$ cat src/rtl/serial_frame_transmitter_if.sv
// Serial frame transmitter bus: strobe, frame request/payload in, serial line and status out.
interface serial_frame_transmitter_if #(
  parameter int unsigned PAYLOAD_W = 8
);
  logic                 clk_en;
  logic                 start;
  logic [PAYLOAD_W-1:0] data_in;
  logic                 SerOut;
  logic                 ready;
  logic                 busy;
  logic                 done;

  // Frame source side: issues strobes/requests, observes the line
  modport master (
    output clk_en,
    output start,
    output data_in,
    input  SerOut,
    input  ready,
    input  busy,
    input  done
  );

  // Transmitter side
  modport slave (
    input  clk_en,
    input  start,
    input  data_in,
    output SerOut,
    output ready,
    output busy,
    output done
  );
endinterface

$ cat src/rtl/serial_frame_transmitter.sv
// Serial frame transmitter: preamble 1101 followed by a PAYLOAD_W-bit payload sent MSB
// first, one bit per clk_en strobe. Line idles at 0.
// Optional feature macro FRAME_PARITY_EN: appends an even-parity bit after the payload.
module serial_frame_transmitter #(
  parameter int unsigned PAYLOAD_W = 8
) (
  input  logic                     clk,
  input  logic                     rst,
  serial_frame_transmitter_if.slave bus
);

  localparam int unsigned CNT_W = $clog2(PAYLOAD_W + 1);
  localparam logic [CNT_W-1:0] PRE_LAST = CNT_W'(3);
  localparam logic [CNT_W-1:0] DATA_END = CNT_W'(PAYLOAD_W);
  // Preamble bits indexed by transmit order: 1,1,0,1
  localparam logic [3:0]       PREAMBLE = 4'b1011;

`ifdef FRAME_PARITY_EN
  typedef enum logic [2:0] {
    S_IDLE = 3'd0,
    S_PRE  = 3'd1,
    S_DATA = 3'd2,
    S_PAR  = 3'd3,
    S_DONE = 3'd4
  } state_t;
`else
  typedef enum logic [2:0] {
    S_IDLE = 3'd0,
    S_PRE  = 3'd1,
    S_DATA = 3'd2,
    S_DONE = 3'd4
  } state_t;
`endif

  state_t               r_state;
  logic [CNT_W-1:0]     r_bit_cnt;
  logic [PAYLOAD_W-1:0] r_shift;
  logic                 r_ser_out;
  logic                 r_ready;
  logic                 r_busy;
  logic                 r_done;
`ifdef FRAME_PARITY_EN
  logic                 r_parity;
`endif

  logic [CNT_W-1:0]     w_cnt_inc;
  logic [1:0]           w_pre_idx;

  // Next bit position; preamble index only needs the low two bits
  assign w_cnt_inc = r_bit_cnt + CNT_W'(1);
  assign w_pre_idx = 2'(w_cnt_inc);

  // Frame sequencer; every output is computed one edge ahead so the line is registered
  always_ff @(posedge clk or negedge rst) begin
    if (!rst) begin
      r_state   <= S_IDLE;
      r_bit_cnt <= '0;
      r_shift   <= '0;
      r_ser_out <= 1'b0;
      r_ready   <= 1'b1;
      r_busy    <= 1'b0;
      r_done    <= 1'b0;
`ifdef FRAME_PARITY_EN
      r_parity  <= 1'b0;
`endif
    end else begin
      r_done <= 1'b0;
      case (r_state)
        S_IDLE: begin
          // Strobe in the accepting cycle is deliberately ignored
          if (bus.start) begin
            r_state   <= S_PRE;
            r_shift   <= bus.data_in;
            r_bit_cnt <= '0;
            r_ser_out <= PREAMBLE[0];
            r_ready   <= 1'b0;
            r_busy    <= 1'b1;
`ifdef FRAME_PARITY_EN
            r_parity  <= ^bus.data_in;
`endif
          end
        end

        S_PRE: begin
          if (bus.clk_en) begin
            if (r_bit_cnt == PRE_LAST) begin
              r_state   <= S_DATA;
              r_bit_cnt <= '0;
              r_ser_out <= r_shift[PAYLOAD_W-1];
            end else begin
              r_bit_cnt <= w_cnt_inc;
              r_ser_out <= PREAMBLE[w_pre_idx];
            end
          end
        end

        S_DATA: begin
          if (bus.clk_en) begin
            r_shift   <= r_shift << 1;
            r_bit_cnt <= w_cnt_inc;
            if (w_cnt_inc == DATA_END) begin
`ifdef FRAME_PARITY_EN
              r_state   <= S_PAR;
              r_ser_out <= r_parity;
`else
              r_state   <= S_DONE;
              r_ser_out <= 1'b0;
              r_busy    <= 1'b0;
              r_done    <= 1'b1;
`endif
            end else begin
              // Next MSB after this shift
              r_ser_out <= r_shift[PAYLOAD_W-2];
            end
          end
        end

`ifdef FRAME_PARITY_EN
        S_PAR: begin
          if (bus.clk_en) begin
            r_state   <= S_DONE;
            r_ser_out <= 1'b0;
            r_busy    <= 1'b0;
            r_done    <= 1'b1;
          end
        end
`endif

        S_DONE: begin
          // Single cycle regardless of strobe; start here is not queued
          r_state   <= S_IDLE;
          r_bit_cnt <= '0;
          r_ready   <= 1'b1;
        end

        default: begin
          r_state   <= S_IDLE;
          r_bit_cnt <= '0;
          r_ser_out <= 1'b0;
          r_ready   <= 1'b1;
          r_busy    <= 1'b0;
        end
      endcase
    end
  end

  assign bus.SerOut = r_ser_out;
  assign bus.ready  = r_ready;
  assign bus.busy   = r_busy;
  assign bus.done   = r_done;

endmodule

$ cat src/flat_wrapper.sv
// flat-port wrapper written by rule: the top's interface ports become plain ports
module serial_frame_transmitter_flat 
#(
  parameter int unsigned PAYLOAD_W = 8
)
  (clk, rst, bus_clk_en, bus_start, bus_data_in, bus_SerOut, bus_ready, bus_busy, bus_done);
  serial_frame_transmitter_if #(.PAYLOAD_W(PAYLOAD_W)) bus_i ();
  input  logic clk;
  input  logic rst;
  input wire logic [$bits(bus_i.clk_en)-1:0] bus_clk_en;
  input wire logic [$bits(bus_i.start)-1:0] bus_start;
  input wire logic [$bits(bus_i.data_in)-1:0] bus_data_in;
  output wire logic [$bits(bus_i.SerOut)-1:0] bus_SerOut;
  output wire logic [$bits(bus_i.ready)-1:0] bus_ready;
  output wire logic [$bits(bus_i.busy)-1:0] bus_busy;
  output wire logic [$bits(bus_i.done)-1:0] bus_done;
  assign bus_i.clk_en = bus_clk_en;
  assign bus_i.start = bus_start;
  assign bus_i.data_in = bus_data_in;
  assign bus_SerOut = bus_i.SerOut;
  assign bus_ready = bus_i.ready;
  assign bus_busy = bus_i.busy;
  assign bus_done = bus_i.done;
  serial_frame_transmitter #(.PAYLOAD_W(PAYLOAD_W)) u_core (.clk(clk), .rst(rst), .bus(bus_i));
endmodule
$ cat config.mk
export PLATFORM = ihp-sg13g2
export DESIGN_NAME = serial_frame_transmitter_flat
export DESIGN_NICKNAME = d
export VERILOG_FILES = /design/src/rtl/serial_frame_transmitter_if.sv /design/src/rtl/serial_frame_transmitter.sv /design/src/flat_wrapper.sv
export SDC_FILE = /design/constraint.sdc
export NUM_CORES = 1
export LEC_CHECK = 0
export BUFFER_PORTS_ARGS = -buffer_cell sg13g2_buf_1
export CORE_AREA = 18 18 81 84
export CTS_CLUSTER_SIZE = 7
export DETAILED_ROUTE_END_ITERATION = 6
export DIE_AREA = 0 0 99 102
export HOLD_SLACK_MARGIN = 0.08
export PLACE_DENSITY = 0.74
export SLEW_MARGIN = 40
export SYNTH_ARGS = -nofsm -noshare
export SYNTH_HDL_FRONTEND = slang
export SYNTH_SLANG_ARGS = --single-unit
$ cat constraint.sdc
create_clock -name clk -period 1 [get_ports clk]
set_clock_uncertainty 0.2 [all_clocks]
set_input_delay 0.2 -clock clk [delete_from_list [all_inputs] [get_ports clk]]
set_output_delay 0.2 -clock clk [all_outputs]
set_load 0.01 [all_outputs]
# Word level (Yosys, flattened, before mapping)

Cells that the tools add are included.

Flip-flop bits (word level): 19
Input port bits: 12
Output and inout bits: 4
Word-level logic and storage cells: 62

$add $sub $neg: 1
Order comparisons: 1
Eq/ne operators: 10
Mux-type cells: 30
Bitwise gates (word level): 3
Reduce and logical (&&, ||, !) cells: 10

Operators by type and width:

| cell                  | number |
|---|---|
| $mux W4               | 4 |
| $mux W8               | 2 |
| $pmux W8 S2           | 1 |
| $mux W3               | 5 |
| $mux W1               | 12 |
| $pmux W4 S3           | 1 |
| $pmux W3 S3           | 1 |
| $reduce_and A4 Y1     | 2 |
| $ne A2 B2 Y1 const B  | 3 |
| $reduce_and A3 Y1     | 2 |
| $reduce_and A5 Y1     | 1 |
| $add A4 B1 Y4 const B | 1 |
| $eq A4 B2 Y1 const B  | 1 |
| $eq A4 B4 Y1 const B  | 1 |
| $ne A2 B1 Y1 const B  | 2 |
| $pmux W1 S4           | 1 |
| $reduce_or A2 Y1      | 2 |
| $eq A3 B1 Y1 const B  | 1 |
| $eq A3 B2 Y1 const B  | 1 |
| $eq A3 B3 Y1 const B  | 1 |
| $logic_not A3 Y1      | 1 |
| $lt A2 B3 Y1 const B  | 1 |
| $not A1 Y1            | 3 |
| $pmux W1 S3           | 1 |
| other kinds (4)       | 4 |

# Logic depth before layout (Yosys ltp)

Gate-level depths: netlist of the first run.

Depth after elaboration: 6
Mapped depth: 5
Gate-level depth less buffers: 4

# Least setup slack after synthesis of the first run

Ideal clock, no wire load.

Path kind: register to register
From: register u_core.r_state[1]
To: register u_core.r_bit_cnt[2]
Data arrival time: 0.727 ns
Slack: -0.066 ns
Stages on the path, launching flop included: 5
Buffers on the path: 0
Cells stage by stage: dfrbpq_1 mux2_1 mux2_1 and3_1 nor4_1

Cells in the longest elaborated chain, start to end: 3
Elaborated cells between the ends (all ways): 8
Classes of those cells: eq/ne: 5; mux: 1; reduce/logical: 2

Ends and longest elaborated chain:

| item                                 | line                            | RTL |
|---|---|---|
| start, declared                      | serial_frame_transmitter.sv:35  | `state_t r_state;` |
| start signal, assigned               | serial_frame_transmitter.sv:56  | `r_state <= S_IDLE;` |
| start signal, assigned               | serial_frame_transmitter.sv:72  | `r_state <= S_PRE;` |
| start signal, assigned               | serial_frame_transmitter.sv:87  | `r_state <= S_DATA;` |
| $eq A3 B2 Y1 (tied with other cells) | serial_frame_transmitter.sv:68  | `case (r_state)` |
| $ne A2 B2 Y1 (no line)               | n/a                             |  |
| $reduce_and A3 Y1 (no line)          | n/a                             |  |
| end signal, assigned                 | serial_frame_transmitter.sv:91  | `r_bit_cnt <= w_cnt_inc;` |
| end signal, assigned                 | serial_frame_transmitter.sv:100 | `r_bit_cnt <= w_cnt_inc;` |
| end, declared                        | serial_frame_transmitter.sv:36  | `logic [CNT_W-1:0] r_bit_cnt;` |

Several ways; a longest one is shown, not always the timed one.
A chain may end at the register's enable or synchronous reset.

# Final worst setup path of the first run

Same ends and word-level chain as after synthesis.

==> run summary, run 1 <==
Status -> finished, violations left
Violated checks -> setup timing
Routed Metal4 length -> 182 um
Tap cells -> 0
VDD IR max -> 7608 uV
Seq cells post-synth -> 19
Routed vias -> 1,050
Total placed cells including tap cells -> 156
Critical path's top delay family -> multiplexers
CORE AREA -> 4010 sq um
CP max-delay cell -> dfrbpq_2
Clk root buf -> buf_2
Area Growth Syn to Fin -> 41.60%
Worst skew pair latency -> 200 ps
Diodes inserted -> 0
Share of layout cells above drive strength 1 -> 22.46%
Post-route clock period utilization -> 111.1%
CP Cell Sequence -> mux2_1 > mux2_2 > and3_1 > nor4_2
Final hold slack -> 97.80 ps
Post-Route WL -> 4046 um
Die Footprint -> 10,100 sq um
Mapped Area -> 1911 sq um
Final HPWL DP -> 2836 um
Antenna Violating Nets Remaining -> 0
Metal2 wire length -> 2271 um
FP Rows -> 17
Routed len/inst -> 21.64 um
Largest fanout on the critical path -> 4
Final setup margin -> -110.6 ps
Final Util -> 67.47%
Pwr Total -> 2.961 mW
Critical path buffers and inverters -> 0
Endpoints failing hold -> 0
Mapped Cells -> 109
Num CTS Buffers -> 5
Synth Net Count -> 121
Maximum achievable frequency -> 0.9004 GHz
Pwr Density -> 1094 nW/um^2
Commonest non-fill, non-tap cell in the layout -> buf_1
Initial antenna violation count -> 0
Max Cap Viol -> 0
Metal3 Routed Length -> 1592 um
Final setup fails -> 17
Die height -> 102 um
Worst slew pin tran -> 171.2 ps
Sequential cell area fraction in the yosys report -> 48.72%
Clock-pin slew on the worst setup and hold paths -> 60 ps
Clock Path Buffers -> 2
Hold Path Class -> in2async
Max Slew Vio Count -> 0
Setup crit end kind -> flip-flop
Largest net degree at the start of global routing -> 9
Port buffer count -> 15
Commonest cells after routing, fill and taps aside -> 51 x buf_1, 16 x buf_2, 15 x mux2_1
Syn Area/Cell -> 17.53 sq um
Vias in the first global route -> 1,038
Kind of critical path -> reg2reg
LEAKAGE -> 99.90 nW
CTS tree -> done
GRT Overall Usage -> 5.788%
Num ports -> 16
Total Nets Final -> 198
Area of the multi-input gates -> 961.6 sq um
First-pass GRT wire length -> 6206 um
Critical Path Max Stage Delay -> 220 ps
Clock sink total -> 19
Gr ovfl total -> 0
Area after DPL -> 2321 sq um
Library cells used by synthesis -> 29
Number of max-fanout violations in the final report -> 0
Unrepaired setup endpoints after global routing -> yes
Starting DRT DRC Count -> 91
Drt first pass iters -> 4
Worst path arrival time -> 970 ps
DRC Markers -> 0
WP data required -> 860 ps
Cell taking the most area after synthesis -> dfrbpq_1
Final instance area -> 2705 sq um
Routability cong. -> 0.4581
Synth warn -> 1
Slew HR -> 93.17%
CP Launch Type -> flip-flop
Initial Utilization -> 47.65%
Vias per inst -> 5.615
Register area -> 941.7 sq um
Fillers -> 202
Cell Count, Final, Fillers Out -> 187
Yosys top cell area share -> 48.72%
Synth top area cells -> dfrbpq_1 49%, mux2_1 15%, o21ai_1 4.3%, nor2_1 3.0%, and2_1 2.4%
Die W -> 99 um
H-tree depth -> 2
Tmin final -> 1111 ps
==> cell usage after synthesis <==
cell type / n
a21o_1: 1
a21oi_1: 4
a221oi_1: 1
a22oi_1: 4
and2_1: 5
and3_1: 2
and4_1: 1
buf_1: 1
buf_2: 2
dfrbpq_1: 19
inv_1: 6
mux2_1: 16
nand2_1: 5
nand2_2: 1
nand2b_1: 2
nand3_1: 5
nand3b_1: 1
nand4_1: 2
nor2_1: 8
nor2_2: 1
nor2b_1: 3
nor3_1: 1
nor4_1: 1
o21ai_1: 9
or2_1: 3
or3_1: 2
or4_1: 1
xnor2_1: 1
xor2_1: 1
==> routing by layer <==
metal | global-route usage, % | vias up | share of wire [%]
Metal1 | - | 558 | -
Metal2 | 15.80 | 453 | 56
Metal3 | 8.138 | 39 | 39
Metal4 | 0 | 0 | 4.5
Metal5 | 0 | - | 0
==> path summary, 6_finish.rpt <==
check / to / cells after the start / start / slack, ps
max: u_core.r_bit_cnt[2] / 4 / u_core.r_state[1] / -110
min: u_core.bus.ready / 2 / rst / 100
max reg2reg: u_core.r_bit_cnt[2] / 4 / u_core.r_state[1] / -110
min reg2reg: u_core.bus.SerOut / 2 / u_core.bus.SerOut / 100
max in group asynchronous: u_core.r_shift[3] / 3 / rst / 380
min in group clk: u_core.r_shift[1] / 3 / bus_data_in[1] / 100
==> cell type report <==
class / instances / share of cell area (%)
multi-input combinational: 81 / 35.55
sequential: 19 / 34.81
timing repair buffer: 73 / 25.89
clock buffer: 7 / 2.213
inverter: 6 / 1.341
clock inverter: 1 / 0.2012
==> timing repair <==
item | in CTS | in global routing
setup buffers | 11 | 6
hold buffers | 1 | 5
endpoints found under the hold margin | 1 | 5
resized for setup | 10 | 12
endpoints found under the setup margin | 18 | 18
pin swaps | 15 | 9
==> state kept, by name, summed over array words and instances, names as in the netlist <==
name,cells
u_core.r_shift,8
u_core.r_bit_cnt,4
u_core.r_state,3
u_core.bus.SerOut,1
u_core.bus.busy,1
u_core.bus.done,1
u_core.bus.ready,1
==> stage by stage <==
step / setup WS, ps / TNS, ps
final: -110.6 / -1365
after floorplan: -24.19 / -192.8
after detailed placement: -137.8 / -1224
after global routing: -178.6 / -2345
after CTS: -89.38 / -700.2
after global placement: -106.8 / -1024
==> logic make-up after synthesis <==
| logic type | after synthesis | share of synthesized area, % |
|---|---|---|
| xor+xnor | 2 | 1.520 |
| flops | 19 | 48.72 |
| buf+inv | 9 | 3.039 |
| simple gates | 44 | 21.65 |
| compound gates | 19 | 9.869 |
| mux | 16 | 15.20 |
==> power breakdown <==
part           switching (mW)  internal (mW)
clock                   0.173          0.125
sequential              0.137           1.43
combinational           0.475          0.623
(Power assumes the default switching activity.)
==> run 2, diff against run 1 <==
--- a/config.mk
+++ b/config.mk
@@ -6,12 +6,11 @@
 export NUM_CORES = 1
 export LEC_CHECK = 0
 export BUFFER_PORTS_ARGS = -buffer_cell sg13g2_buf_1
-export CORE_AREA = 18 18 81 84
+export CORE_UTILIZATION = 45
 export CTS_CLUSTER_SIZE = 7
 export DETAILED_ROUTE_END_ITERATION = 6
-export DIE_AREA = 0 0 99 102
 export HOLD_SLACK_MARGIN = 0.08
-export PLACE_DENSITY = 0.74
+export PLACE_DENSITY = 0.69
 export SLEW_MARGIN = 40
 export SYNTH_ARGS = -nofsm -noshare
 export SYNTH_HDL_FRONTEND = slang
==> run 2 against run 1 <==
  * The flow still finishes with violations (setup timing)
  * Die area down 0.65%
  * Critical path depth stayed put
  * First-iteration DRC count up 100%
  * Via count is 5.9% higher
  * Design area shrank 2.9%
  * Global-route usage increased by 0.15 points
  * Power down 1.7%
  * Largest power group unchanged
  * Sequential power about the same
  * Largest cell class unchanged
==> run summary, run 2 (synthesis gave the netlist of run 1 again) <==
Max Cap Viol -> 0
First-pass GRT wire length -> 6343 um
Worst skew pair latency -> 200 ps
Violated checks -> setup timing
Routed vias -> 1,112
VDD IR max -> 8699 uV
Routed len/inst -> 22.78 um
Clock sink total -> 19
Top reg by flops -> u_core.r_shift
Post-Route WL -> 4192 um
Diodes inserted -> 0
Share of layout cells above drive strength 1 -> 20.11%
Psw -> 0.7922 mW
Power share of the combinational group -> 35.9%
LEAKAGE -> 96.39 nW
Cell internal pwr -> 2.119 mW
Num CTS Buffers -> 5
Final setup margin -> -131.6 ps
Die height -> 100.2 um
Crit path capture -> u_core.r_bit_cnt[2]
Pwr Total -> 2.912 mW
Tap cells -> 0
CP most frequent cell -> mux2_1
Max Slew Vio Count -> 0
Number of max-fanout violations in the final report -> 0
Routability cong. -> 0.4774
Kind of critical path -> reg2reg
Worst slew pin tran -> 191.9 ps
Routed Metal4 length -> 335 um
Status -> finished, violations left
Critical path buffers and inverters -> 0
Num ports -> 16
Total Nets Final -> 196
Initial Utilization -> 48.75%
Die W -> 100.2 um
Starting DRT DRC Count -> 186
Port buffer count -> 15
CP Launch Type -> flip-flop
Fillers -> 201
Reg2Reg Setup Slack -> -130 ps
Metal2 wire length -> 2145 um
FF-to-FF End -> u_core.r_bit_cnt[2]
Initial antenna violation count -> 0
Worst Hold Path Cells -> 3
CTS tree -> done
Metal3 Routed Length -> 1711 um
CORE AREA -> 3919 sq um
FP Rows -> 16
Endpoints failing hold -> 0
CP Cell Sequence -> mux2_1 > mux2_1 > and3_1 > nor4_2
Clock share of power -> 10.1%
Worst path arrival time -> 990 ps
GRT Overall Usage -> 5.942%
Antenna Violating Nets Remaining -> 0
Die Footprint -> 10,030 sq um
Critical Path Max Stage Delay -> 230 ps
Critical R2R Launch -> u_core.r_state[1]
Share of power burned in registers -> 54.0%
Largest net degree at the start of global routing -> 8
Top flop regs -> u_core.r_shift: 8 flops, u_core.r_bit_cnt: 4 flops, u_core.r_state: 3 flops
Post-route clock period utilization -> 113.2%
Area Growth Syn to Fin -> 37.51%
Gr ovfl total -> 0
Clk root buf -> buf_2
Commonest non-fill, non-tap cell in the layout -> buf_1
Critical path's top delay family -> multiplexers
Final setup fails -> 17
Worst setup path start -> u_core.r_state[1]
Worst r2r path cells -> 4
Final Util -> 67.04%
Vias per inst -> 6.043
WP data required -> 860 ps
Vias in the first global route -> 1,051
Drt first pass iters -> 4
Final HPWL DP -> 2925 um
Sw frac -> 27.21%
Maximum achievable frequency -> 0.8837 GHz
Pwr Density -> 1108 nW/um^2
Commonest cells after routing, fill and taps aside -> 53 x buf_1, 16 x mux2_1, 16 x buf_2
Slew HR -> 92.35%
DRC Markers -> 0
Stages on worst setup path -> 4
Max reg flops -> 8
Clock Path Buffers -> 2
Tmin final -> 1132 ps
Setup crit end kind -> flip-flop
Largest fanout on the critical path -> 6
Hold Path Class -> in2reg
Unrepaired setup endpoints after global routing -> yes
CP max-delay cell -> dfrbpq_2
Clock-pin slew on the worst setup and hold paths -> 60 ps
H-tree depth -> 2
## run 2: layout make-up
cell class / instances / area [sq um] / share of cell area [%]
Timing Repair Buffer: 71 / 629.6 / 23.96
Clock inverter: 1 / 5.443 / 0.2072
Sequential cell: 19 / 943.5 / 35.91
Multi-Input combinational cell: 81 / 963.4 / 36.67
Inverter: 6 / 32.66 / 1.243
Clock buffer: 6 / 52.62 / 2.003
## run 2: through the flow
step	setup TNS [ps]	cells	area, sq um	hold slack [ps]	worst slack (ps)
2_1_floorplan	-192.8	109	1934	73.20	-24.19
3_3_place_gp	-1041	161	2333	75.91	-105.1
3_5_place_dp	-1450	161	2333	83.60	-150.1
4_1_cts	-1024	176	2482	82.32	-109.5
5_1_grt	-2257	184	2627	82.64	-191.1
6_report	-1339	184	2627	91.82	-131.6
## run 2: power groups by stage
stage               sequential, mW  combinational [mW]  clock [mW]
floorplan                     1.54               0.600           0
global placement              1.57               0.847           0
detailed placement            1.59               0.867           0
CTS                           1.56               0.939       0.299
global route                  1.60                1.14       0.336
finish                        1.57                1.05       0.294
## run 2: worst min path at each step
| stage | startpoint | to | slack (ps) |
|---|---|---|---|
| 6_report | bus_data_in[2] | u_core.r_shift[2] | 90 |
| 5_1_grt | bus_data_in[2] | u_core.r_shift[2] | 80 |
| 4_1_cts | bus_data_in[0] | u_core.r_shift[0] | 80 |
| 3_5_place_dp | u_core.bus.SerOut | u_core.bus.SerOut | 80 |
| 3_3_place_gp | u_core.bus.SerOut | u_core.bus.SerOut | 80 |
| 2_1_floorplan | u_core.r_shift[0] | u_core.r_shift[0] | 70 |
## run 2: metal layers
layer	part of all wire [%]	GRT usage (%)
Metal3	41	8.704
Metal2	51	15.98
Metal4	8.0	0
Metal5	0	0
## run 2: timing repair
item,in CTS,in global routing
endpoints found under the hold margin,1,4
resized for setup,5,14
setup endpoints to repair,18,19
setup buffers,7,5
pin swaps,7,6
hold buffers,1,4
cloned,0,0
## run 2: tightest hold or removal path: cells and delay by family
| kind | cells | cell delay, ps |
|---|---|---|
| buffers and inverters | 1 | 50 |
| multiplexers | 2 | 180 |
==> run 3, diff against run 2 <==
--- a/config.mk
+++ b/config.mk
@@ -15,3 +15,4 @@
 export SYNTH_ARGS = -nofsm -noshare
 export SYNTH_HDL_FRONTEND = slang
 export SYNTH_SLANG_ARGS = --single-unit
+export TNS_END_PERCENT = 20
==> run 3 against run 2 <==
  * The flow still finishes with violations (setup timing)
  * Final cell count down 2.7%
  * Hold slack got worse by 6.9 ps
  * First-iteration DRC count fell by 62%
  * Fmax rose by 2.6%
  * Global-route usage shrank 0.33 points
  * Non-clock buffer count decreased by 6
  * Register-to-register slack improved by 30 ps
  * Flip-flop and latch count stayed put
  * Largest cell class unchanged
==> run summary, run 3 (synthesis gave the netlist of run 1 again) <==
Status -> finished, violations left
Violated checks -> setup timing
Routed vias -> 1,019
Worst skew pair latency -> 200 ps
Maximum achievable frequency -> 0.9063 GHz
Routed len/inst -> 20.75 um
Post-Route WL -> 3714 um
Min-Delay Endpoint -> u_core.r_shift[7]
Clock sink total -> 19
Final hold slack -> 84.91 ps
Worst Hold Path Cells -> 3
Area Growth Syn to Fin -> 37.04%
Commonest non-fill, non-tap cell in the layout -> buf_1
Port buffer count -> 15
Max reg flops -> 8
Total Nets Final -> 190
Post-route clock period utilization -> 110.3%
Setup crit end kind -> flip-flop
H-tree depth -> 2
Clk root buf -> buf_2
Final setup fails -> 18
Worst slew pin tran -> 247.8 ps
Max Cap Viol -> 0
Final setup margin -> -103.4 ps
Pre-CTS WS -> -130.9 ps
FP Rows -> 16
Num CTS Buffers -> 5
DRC Markers -> 0
Setup_tns -> -1038 ps
Clock-pin slew on the worst setup and hold paths -> 70 ps
FF-to-FF End -> u_core.r_bit_cnt[2]
Diodes inserted -> 0
Pwr Density -> 1086 nW/um^2
Hold path start -> bus_data_in[7]
Critical R2R Launch -> u_core.r_state[1]
Number of max-fanout violations in the final report -> 0
Area of the multi-input gates -> 956.2 sq um
Gr ovfl total -> 0
Die W -> 100.2 um
LEAKAGE -> 99.70 nW
Unrepaired setup endpoints after global routing -> yes
WP data required -> 860 ps
Endpoints failing hold -> 0
Largest fanout on the critical path -> 4
Starting DRT DRC Count -> 71
CP Launch Type -> flip-flop
Initial Utilization -> 48.75%
CORE AREA -> 3919 sq um
GRT Overall Usage -> 5.608%
Num ports -> 16
VDD IR max -> 11,660 uV
Slew HR -> 90.12%
Register area -> 939.9 sq um
Fillers -> 197
Die Footprint -> 10,030 sq um
Largest net degree at the start of global routing -> 9
Drt first pass iters -> 4
Clock Path Buffers -> 2
Top reg by flops -> u_core.r_shift
Vias in the first global route -> 1,044
Top flop regs -> u_core.r_shift: 8 flops, u_core.r_bit_cnt: 4 flops, u_core.r_state: 3 flops
Commonest cells after routing, fill and taps aside -> 49 x buf_1, 16 x mux2_1, 14 x dfrbpq_1
Hold Path Class -> in2reg
Share of layout cells above drive strength 1 -> 16.76%
Reg2Reg Setup Slack -> -100 ps
Die height -> 100.2 um
Pwr Total -> 2.844 mW
Max Slew Vio Count -> 0
Final HPWL DP -> 2785 um
Initial antenna violation count -> 0
Antenna Violating Nets Remaining -> 0
Vias per inst -> 5.693
CTS tree -> done
Worst r2r path cells -> 4
Routability cong. -> 0.4579
Tap cells -> 0
First-pass GRT wire length -> 6033 um
Tmin final -> 1103 ps
Kind of critical path -> reg2reg
Worst path arrival time -> 960 ps
-- run 3: cell count changes in the layout (fill, tap and decap cells not counted) --
cell / previous run / this run
dlygate4sd3_1: 5 / 7
dfrbpq_1: 12 / 14
dfrbpq_2: 7 / 5
buf_8: 3 / 4
buf_1: 53 / 49
buf_4: 0 / 2
nor2_2: 3 / 2
nand2_1: 2 / 3
nand2_2: 4 / 3
nor2_1: 6 / 7
buf_2: 16 / 10
-- run 3: metal layers --
metal / global-route usage [%] / routed length [um] / vias to the layer above
Metal1: - / - / 541
Metal4: 0.4978 / 218 / 2
Metal3: 8.591 / 1593 / 32
Metal2: 14.09 / 1888 / 444
Metal5: 0 / 13 / -
-- run 3: how the worst max path moves through the flow --
stage,startpoint,end,cells after the start
after global routing,u_core.r_state[1],u_core.r_bit_cnt[2],4
after CTS,u_core.r_state[1],u_core.r_bit_cnt[2],4
after global placement,bus_clk_en,u_core.r_state[1],6
final,u_core.r_state[1],u_core.r_bit_cnt[2],4
after detailed placement,bus_clk_en,u_core.r_bit_cnt[2],5
after floorplan,u_core.r_state[1],u_core.r_bit_cnt[2],4
-- run 3: cell type report --
cell class,count,share of cell area (%)
Inverter,6,1.247
Multi-Input combinational cell,81,36.52
Timing Repair Buffer,65,23.84
Clock buffer,7,2.287
Sequential cell,19,35.90
Clock inverter,1,0.2079
-- run 3: metrics by stage --
stage / utilization (%) / area (sq um) / cells
after floorplan: - / 1931 / 109
after detailed placement: 59.63 / 2337 / 158
after CTS: 64.07 / 2511 / 172
after global routing: 66.81 / 2618 / 179
final: 66.81 / 2618 / 179
after global placement: 59.63 / 2337 / 158
-- run 3: worst max-delay path: stages, from the launching register on --
cell and delay [ps]:
dfrbpq_2 230, mux2_1 180, mux2_1 150, and3_1 90, nor4_2 120
-- run 3: report_power, final --
part / internal, mW / switching [mW]
clock: 0.125 / 0.173
sequential: 1.42 / 0.135
combinational: 0.553 / 0.434
total: 2.10 / 0.742
-- run 3: timing repair --
action | in CTS | in global routing
resized for setup | 5 | 8
pin swaps | 6 | 2
endpoints found under the hold margin | 4 | 3
setup buffers | 2 | 4
endpoints found under the setup margin | 19 | 19
cloned | 0 | 0
hold buffers | 4 | 3
